$ cat config.mk
export PLATFORM = ihp-sg13g2
export DESIGN_NAME = aurora_link_frame_check
export DESIGN_NICKNAME = d
export VERILOG_FILES = /design/src/rtl/aurora_link_frame_check.sv
export SDC_FILE = /design/constraint.sdc
export NUM_CORES = 1
export LEC_CHECK = 0
export BUFFER_PORTS_ARGS = -buffer_cell sg13g2_buf_2
export CAP_MARGIN = 20
export CORE_UTILIZATION = 30
export CTS_CLUSTER_SIZE = 8
export DETAILED_ROUTE_END_ITERATION = 16
export PLACE_DENSITY = 0.46
export RECOVER_POWER = 25
export SYNTH_ARGS = -nofsm -noshare
export SYNTH_HDL_FRONTEND = slang
export SYNTH_SLANG_ARGS = --single-unit
$ cat constraint.sdc
create_clock -name user_clk_i -period 2 [get_ports user_clk_i]
set_input_delay 0.4 -clock user_clk_i [delete_from_list [all_inputs] [get_ports user_clk_i]]
set_output_delay 0.4 -clock user_clk_i [all_outputs]
set_load 0.02 [all_outputs]
$ cat src/rtl/aurora_link_frame_check.sv
// aurora_link_frame_check
//
// Receive-side pattern checker for Aurora link hardware test. It sits on the
// LocalLink RX user interface and checks every valid word against a walking-one
// sequence that rotates right one place per valid word. It also checks SOF/EOF
// framing and REM, and keeps saturating error counters and a wrapping frame
// counter.
//
// Optional feature: define AURORA_LINK_FRAME_CHECK_ONEHOT_EN to also flag any
// valid word that does not have exactly one bit set, including the seeding
// word.
//
// Ports (bit 0 is the MSB on all vectors):
//   user_clk_i           user clock, all logic on its rising edge
//   reset_i              asynchronous active-high reset
//   rx_d_i[0:15]         received data
//   rx_rem_i             remainder, 1 = both bytes valid
//   rx_sof_n_i           start of frame, active-low
//   rx_eof_n_i           end of frame, active-low
//   rx_src_rdy_n_i       beat valid, active-low (checker always accepts)
//   data_err_count_o     data mismatches, saturates at 255
//   framing_err_count_o  framing/REM violations, saturates at 255
//   frame_count_o        good EOFs, wraps modulo 2^16
//   error_o              one-cycle pulse for any error on a beat
module aurora_link_frame_check (
    input  logic        user_clk_i,
    input  logic        reset_i,
    input  logic [0:15] rx_d_i,
    input  logic        rx_rem_i,
    input  logic        rx_sof_n_i,
    input  logic        rx_eof_n_i,
    input  logic        rx_src_rdy_n_i,
    output logic [0:7]  data_err_count_o,
    output logic [0:7]  framing_err_count_o,
    output logic [0:15] frame_count_o,
    output logic        error_o
);

    typedef enum logic [0:0] {StIdle, StInFrame} state_e;

    state_e      state_q, state_d;
    logic        seeded_q;
    logic [0:15] expected_q, expected_d;
    logic [0:7]  data_err_cnt_q;
    logic [0:7]  framing_err_cnt_q;
    logic [0:15] frame_cnt_q;
    logic        error_q;

    logic        valid;
    logic        sof;
    logic        eof;
    logic        onehot_err;
    logic        mismatch;
    logic        data_err;
    logic        framing_err;
    logic        frame_done;

    always_comb begin
        valid = ~rx_src_rdy_n_i;
        sof   = ~rx_sof_n_i;
        eof   = ~rx_eof_n_i;

`ifdef AURORA_LINK_FRAME_CHECK_ONEHOT_EN
        // x & (x - 1) clears the lowest set bit; nonzero leftover means >1 bit set
        onehot_err = (rx_d_i == 16'h0000) || ((rx_d_i & (rx_d_i - 16'd1)) != 16'h0000);
`else
        onehot_err = 1'b0;
`endif

        // No compare on the seeding beat; afterwards the sequence follows
        // expected_q only, so one corrupt word yields exactly one error.
        mismatch   = seeded_q && (rx_d_i != expected_q);
        data_err   = valid && (mismatch || onehot_err);
        expected_d = seeded_q ? {expected_q[15], expected_q[0:14]} : {rx_d_i[15], rx_d_i[0:14]};

        // SOF outside a frame is required; SOF inside a frame means the previous
        // frame never ended. All conditions fold into one error per beat.
        framing_err = valid && (((state_q == StIdle) && !sof) ||
                                ((state_q == StInFrame) && sof) ||
                                (eof && !rx_rem_i));
        frame_done  = valid && eof && !framing_err;

        state_d = state_q;
        if (valid) begin
            if (eof) begin
                state_d = StIdle;
            end else if (sof) begin
                state_d = StInFrame;
            end
        end
    end

    always_ff @(posedge user_clk_i or posedge reset_i) begin
        if (reset_i) begin
            state_q           <= StIdle;
            seeded_q          <= 1'b0;
            expected_q        <= 16'h0001;
            data_err_cnt_q    <= 8'h00;
            framing_err_cnt_q <= 8'h00;
            frame_cnt_q       <= 16'h0000;
            error_q           <= 1'b0;
        end else begin
            state_q <= state_d;
            error_q <= data_err || framing_err;
            if (valid) begin
                seeded_q   <= 1'b1;
                expected_q <= expected_d;
            end
            if (data_err && (data_err_cnt_q != 8'hFF)) begin
                data_err_cnt_q <= data_err_cnt_q + 8'd1;
            end
            if (framing_err && (framing_err_cnt_q != 8'hFF)) begin
                framing_err_cnt_q <= framing_err_cnt_q + 8'd1;
            end
            if (frame_done) begin
                frame_cnt_q <= frame_cnt_q + 16'd1;
            end
        end
    end

    assign data_err_count_o    = data_err_cnt_q;
    assign framing_err_count_o = framing_err_cnt_q;
    assign frame_count_o       = frame_cnt_q;
    assign error_o             = error_q;

endmodule

==> results of run 1 <==
-- layout make-up --
| type | instances | area, sq um | area share, % |
|---|---|---|---|
| Timing Repair Buffer | 74 | 633.2 | 12.11 |
| Sequential cell | 51 | 2498 | 47.78 |
| Clock buffer | 9 | 130.6 | 2.498 |
| Inverter | 7 | 38.10 | 0.7287 |
| Clock inverter | 5 | 27.22 | 0.5205 |
| Multi-Input combinational cell | 180 | 1901 | 36.36 |
-- state kept, by name (all words and copies together), names as in the netlist --
register             count
data_err_count_o         8
seeded_q                 1
expected_q              16
error_o                  1
framing_err_count_o      8
frame_count_o           16
state_q                  1
-- cells by family (layout without fill, tap and decap cells) --
group | count (synthesis) | in the layout | synth area share, %
simple gates | 98 | 98 | 19.66
buf+inv | 15 | 95 | 2.493
xor+xnor | 44 | 44 | 14.15
compound gates | 35 | 35 | 7.117
flops | 51 | 51 | 55.37
mux | 3 | 3 | 1.206
-- per-stage QoR --
stage	power (mW)	util, %
after floorplan	2.095	-
after global placement	2.304	34.41
after detailed placement	2.307	34.41
after CTS	2.708	35.48
after global routing	2.808	35.46
final	2.672	35.46
-- how the worst max path moves through the flow --
stage,slack [ns],depth (start not counted),endpoint,start
6_report,0.71,7,frame_count_o[0],rx_sof_n_i
5_1_grt,0.59,5,data_err_count_o[7],expected_q[8]
4_1_cts,0.70,5,data_err_count_o[1],expected_q[8]
3_5_place_dp,0.46,7,frame_count_o[0],rx_sof_n_i
3_3_place_gp,0.47,6,data_err_count_o[1],rx_d_i[11]
2_1_floorplan,0.50,1,data_err_count_o[0],reset_i
-- synthesized netlist by cell type (3+ instances only) --
library cell / instances
nand2b_1: 7
mux2_1: 3
xor2_1: 12
xnor2_1: 32
and3_1: 3
nor2b_1: 15
nand4_1: 10
nor2_1: 10
o21ai_1: 16
buf_1: 7
nand3_1: 11
nor3_1: 7
nand2_1: 28
a21oi_1: 18
inv_1: 7
dfrbpq_1: 51
-- power breakdown --
group          internal, mW  total (mW)  switching (mW)
clock                 0.174       0.402           0.227
sequential             1.66        1.79           0.133
combinational         0.229       0.480           0.251
-- routing by layer --
metal	routed length [microns]	track usage [%]	vias to the layer above
Metal3	3532	7.553	2
Metal4	9	0	0
Metal1	-	-	1025
Metal2	4163	10.37	765
Metal5	0	0	-
-- critical path, stage by stage --
cell and delay [ns]:
buf_2 0.07, xnor2_1 0.12, nand4_1 0.16, buf_1 0.15, nor4_2 0.24, nand4_1 0.18, xnor2_1 0.11
==> metrics, run 1 <==
worst path required time=2.12 ns; placed cell areas=5075 sq um; Antenna Cells=0; worst hold endpoint=frame_count_o[0]; most frequent cells in the layout=buf_2, dfrbpq_1, xnor2_1, nand2_1, buf_1; Syn Nets=268; hold buffer count at CTS=0; Synth Flop Type=dfrbpq_1; final layout net count=345; status=finished, final reports clean; number of max-cap violations=0; GRT overflow=0; GP Congestion=about 0.47; Clk Latency, worst-skew pair=0.23 ns; CTS-repair resized insts=0; clock-pin slew on the worst setup and hold paths=0.05 ns; reg-to-reg startpoint=expected_q[8]; kind of critical path=in2reg; area grow syn2layout=15.88%; share of the synthesized area in the top cell type=between 50% and 60%; TNS Setup=0 ns; DRT Pass-1 Iters=4; DR iter-0 viols=72; share of layout cells above drive strength 1=19.94%; initial core utilization=30.60%; HP Start=frame_count_o[0]; largest net degree at the start of global routing=9; # fillers=approximately 980; Rel. slew slack=84.07%; Worst Hold Class=reg2reg; DRC Markers=0; Slew @ Worst Pin=0.3994 ns; CTS tree=done; crit-path max FO=5; R2R Setup Slk=about 0.72 ns; GRT Total Usage=4.410%; leakage=611.2 nW; cts bufs inserted=9; clock tree buffer depth=2; Final Hold Vio Count=0; synth warn=1; wire length of the first global-routing pass=12180 microns; Synth cell types=23; critical path capture point type=register; Die Y=157.6 microns; Clock Skew=0.003102 ns; Avg Vias per Cell=5.497; crit path launch type=input pin; max-fanout violation count=0; vias in the first global route=approximately 1.9k; period utilization=64.70%; VDD IR max=3.762 mV; PD cells=510.9 nW/um^2; hold path depth=1; area of the core=14750 sq um; Die X=157.6 microns; Post-CTS Setup Repair Bufs=0; Avg WL per Cell=23.63 microns; total wire length=7705 microns; RSZ-0062 raised after global routing=false; Final Critical Period=1.294 ns; WHS=0.2851 ns; tapcell count=0; post-route cell area=about 5200 sq um; via count=1792; FP Rows=32; largest cells by area after synthesis=dfrbpq_1, xnor2_1, nand2_1; Data arrival, critical path=1.42 ns; H-tree lvl count=3; port buffer count=between 50 and 60; Syn Std Cell Area=4512 sq um; post-synthesis sequential area ratio=between 50% and 60%; total clock sinks=51; RR Endpoint=data_err_count_o[1]; # setup viols final=0; FF-to-FF path depth=5; DP Cell Count=roughly 310; Slew Limit Fails=0; io pins=between 50 and 60; Root Buffer=buf_4; final critical-path setup slack=~0.71 ns; die footprint=24850 sq um; Detailed Place HPWL=6001 microns; commonest non-fill, non-tap cell in the layout=buf_2; fmax=just under 800 MHz; Syn Area/Cell=18.34 sq um; Cell Count, Final, Fillers Out=326; remaining antenna violation count=0; antenna violations before repair=0; #FFs+latches synth=51; synthesized netlist cell count=246; dominant cell type by area after synthesis=dfrbpq_1; post-placement setup slack=between 0.4 and 0.5 ns
Note: power is estimated with default switching activity, not from simulation.
==> inputs of run 2 (changes only) <==
- ABC_AREA: unset -> 1
- PLACE_DENSITY: 0.46 -> 0.47
- clock period: 2 -> 1.1 ns (I/O delays scaled with it)
==> metrics, run 2 <==
remaining antenna violation count=0 (unchanged); synth warn=1 (unchanged); critical path endpoint=data_err_count_o[1] (was frame_count_o[0]); vias in the first global route=2399 (was 1934); DRT Pass-1 Iters=4 (unchanged); Net Switching=1.205 mW (was 611.7 uW); area of the core=15810 sq um (was 14750 sq um); tapcell count=0 (unchanged); total wire length=9325 microns (was 7705 microns); max-fanout violation count=0 (unchanged); Syn Std Cell Area=4839 sq um (was 4512 sq um); status=finished, final reports clean (unchanged); multi-input logic area=2059 sq um (was 1901 sq um); Cell Count, Final, Fillers Out=422 (was 326); crit-path max FO=4 (was 5); DR iter-0 viols=106 (was 72); Final Hold Vio Count=0 (unchanged); #FFs+latches synth=51 (unchanged); DRC Markers=0 (unchanged); number of max-cap violations=0 (unchanged); RR Endpoint=data_err_count_o[1] (unchanged); period utilization=slightly below 100%; area grow syn2layout=22.27% (was 15.88%); Data arrival, critical path=1.18 ns (was 1.42 ns); fmax=937.2 MHz; Worst Hold Class=in2reg (was reg2reg); post-synthesis sequential area ratio=51.64% (was 55.37%); # setup viols final=0 (unchanged); Flop pwr share=62.2% (was 67.0%); Int Power=3.736 mW (was 2.059 mW); synthesized netlist cell count=303 (was 246); clock-pin slew on the worst setup and hold paths=0.05 ns (about the same); placed cell areas=5616 sq um (was 5075 sq um); Seq. cell area=2508 sq um (was 2498 sq um); io pins=55 (unchanged); Synth Flop Type=dfrbpq_1 (unchanged); Comb pwr share=22.8% (was 18.0%); kind of critical path=reg2reg (was in2reg); total clock sinks=51 (unchanged); largest net degree at the start of global routing=9 (unchanged); critical path capture point type=register (unchanged); Slew @ Worst Pin=0.2529 ns (was 0.3994 ns); initial core utilization=30.61% (was 30.60%); GP Congestion=0.4966 (was 0.4746); Syn Nets=325 (was 268); DP Cell Count=395 (was 312); Detailed Place HPWL=7132 microns (was 6001 microns); Sw Ratio=24.38% (was 22.90%); Avg WL per Cell=22.10 microns (was 23.63 microns); FP Rows=33 (was 32); PD cells=835.1 nW/um^2 (was 510.9 nW/um^2); post-route cell area=5917 sq um (was 5229 sq um); H-tree lvl count=3 (unchanged); Clk pwr share=15.0% (about the same); commonest non-fill, non-tap cell in the layout=buf_2 (unchanged); crit path launch type=register (was input pin); crit path from=data_err_count_o[5] (was rx_sof_n_i); Slew Limit Fails=0 (unchanged); Avg Vias per Cell=5.315 (was 5.497); via count=2243 (was 1792); Syn Area/Cell=15.97 sq um (was 18.34 sq um); die footprint=26250 sq um (was 24850 sq um); Final Critical Period=1.067 ns; # fillers=1055 (was 983); Clock Skew=0.009406 ns (was 0.003102 ns); dominant cell type by area after synthesis=dfrbpq_1 (unchanged); FF-to-FF path depth=7 (was 5); Power Total=4.941 mW (was 2.672 mW); GRT overflow=0 (unchanged); cts bufs inserted=9 (unchanged); final layout net count=441 (was 345); CTS tree=done (unchanged); Root Buffer=buf_4 (unchanged); most frequent cells in the layout=buf_2, buf_1, nand2_1, dfrbpq_1, inv_1 (was buf_2, dfrbpq_1, xnor2_1, nand2_1, buf_1); port buffer count=54 (unchanged); commonest cells in the netlist=nand2_1, dfrbpq_1, inv_1, nor2_1, xor2_1 (was dfrbpq_1, xnor2_1, nand2_1, a21oi_1, o21ai_1); share of the synthesized area in the top cell type=51.64% (was 55.37%); Die X=162.0 microns (was 157.6 microns); VDD IR max=8.884 mV (was 3.762 mV); Die Y=162.0 microns (was 157.6 microns); antenna violations before repair=0 (unchanged); R2R Setup Slk=0.03 ns (was 0.72 ns); CP peak stage delay=0.21 ns (was 0.24 ns); leakage=635.5 nW (was 611.2 nW); Antenna Cells=0 (unchanged); Synth cell types=26 (was 23); clock tree buffer depth=2 (unchanged); Rel. slew slack=89.92% (was 84.07%); share of layout cells above drive strength 1=25.36% (was 19.94%); reg-to-reg startpoint=data_err_count_o[5] (was expected_q[8]); WHS=0.1596 ns (was 0.2851 ns); cell with the most instances after synthesis=nand2_1 (was dfrbpq_1); Clk Latency, worst-skew pair=0.24 ns (was 0.23 ns); wire length of the first global-routing pass=14970 microns (was 12180 microns); GRT Total Usage=5.052% (was 4.410%); CP max stage cell=dfrbpq_2 (was nor4_2); worst path required time=1.22 ns (was 2.12 ns); critical path, cell by cell=nand3_1 -> nor3_2 -> nand4_1 -> nand3_1 -> buf_2 -> nand2_1 -> nand2_1 (was buf_2 -> xnor2_1 -> nand4_1 -> buf_1 -> nor4_2 -> nand4_1 -> xnor2_1); TNS Setup=0 ns (unchanged); largest cells by area after synthesis=dfrbpq_1, nand2_1, xor2_1 (was dfrbpq_1, xnor2_1, nand2_1); RSZ-0062 raised after global routing=true (was false); hold buffer count at CTS=0 (unchanged)
==> run 2: changes by cell type in the layout (fill, tap and decap cells not counted), moves of 6 or more <==
cell	change
a22oi_1	+17
buf_1	+32
buf_2	+6
inv_1	+29
nand2_1	+22
nand2_2	+15
nor2_1	+7
nor2_2	+7
nor2b_1	-14
o21ai_1	-9
xnor2_1	-15
xor2_1	+8
==> run 2: cell type report <==
class	count	area share (%)
Sequential cell	51	42.38
Clock inverter	5	0.4600
Inverter	38	3.557
Timing Repair Buffer	115	16.59
Clock buffer	9	2.208
Multi-Input combinational cell	204	34.81
==> run 2: kinds of logic after synthesis <==
kind of cell              share of synthesized area (%)
DFF                                               51.64
and+or+nand+nor                                   21.49
xor gates and xnor gates                          11.10
AOI/OAI and AO/OA                                 8.949
buffers and inverters                             6.825
==> run 2: what timing repair did <==
item | 4_1_cts | 5_1_grt
pin swaps | 2 | 11
endpoints found under the setup margin | 7 | 26
setup buffers | 3 | 10
resized for setup | 0 | 23
==> run 2: critical path, delay by kind of cell, from the launching register on <==
kind	cells	cell delay [ns]
buffers and inverters	1	0.11
flip-flops	1	0.21
AND/OR/NAND/NOR	6	0.62
==> run 2: worst min path at each step <==
stage	startpoint	to	slack, ns	cells past startpoint
after floorplan	state_q	state_q	0.30	2
after global placement	framing_err_count_o[4]	framing_err_count_o[4]	0.29	2
after detailed placement	data_err_count_o[0]	data_err_count_o[0]	0.29	2
after CTS	rx_d_i[13]	expected_q[14]	0.14	3
after global routing	rx_d_i[9]	expected_q[10]	0.12	3
final	rx_d_i[13]	expected_q[14]	0.16	3
==> run 2: metrics by stage <==
stage	util, %	setup slack [ns]
after floorplan	-	0.003020
after global placement	35.53	-0.04898
after detailed placement	35.53	-0.03855
after CTS	36.69	0.0007956
after global routing	37.43	-0.04580
final	37.43	0.03304
==> run 2: power groups by stage <==
stage / clock (mW) / combinational (mW) / sequential, mW
floorplan: 0 / 0.472 / 3.27
global placement: 0 / 1.07 / 3.10
detailed placement: 0 / 1.07 / 3.11
CTS: 0.780 / 1.08 / 3.07
global route: 0.861 / 1.26 / 3.10
finish: 0.742 / 1.13 / 3.07
==> run 2: routing by layer <==
| layer | wire length, microns | global-route usage (%) |
|---|---|---|
| Metal4 | 35 | 0 |
| Metal3 | 4320 | 8.280 |
| Metal2 | 4969 | 12.37 |
| Metal5 | 0 | 0 |
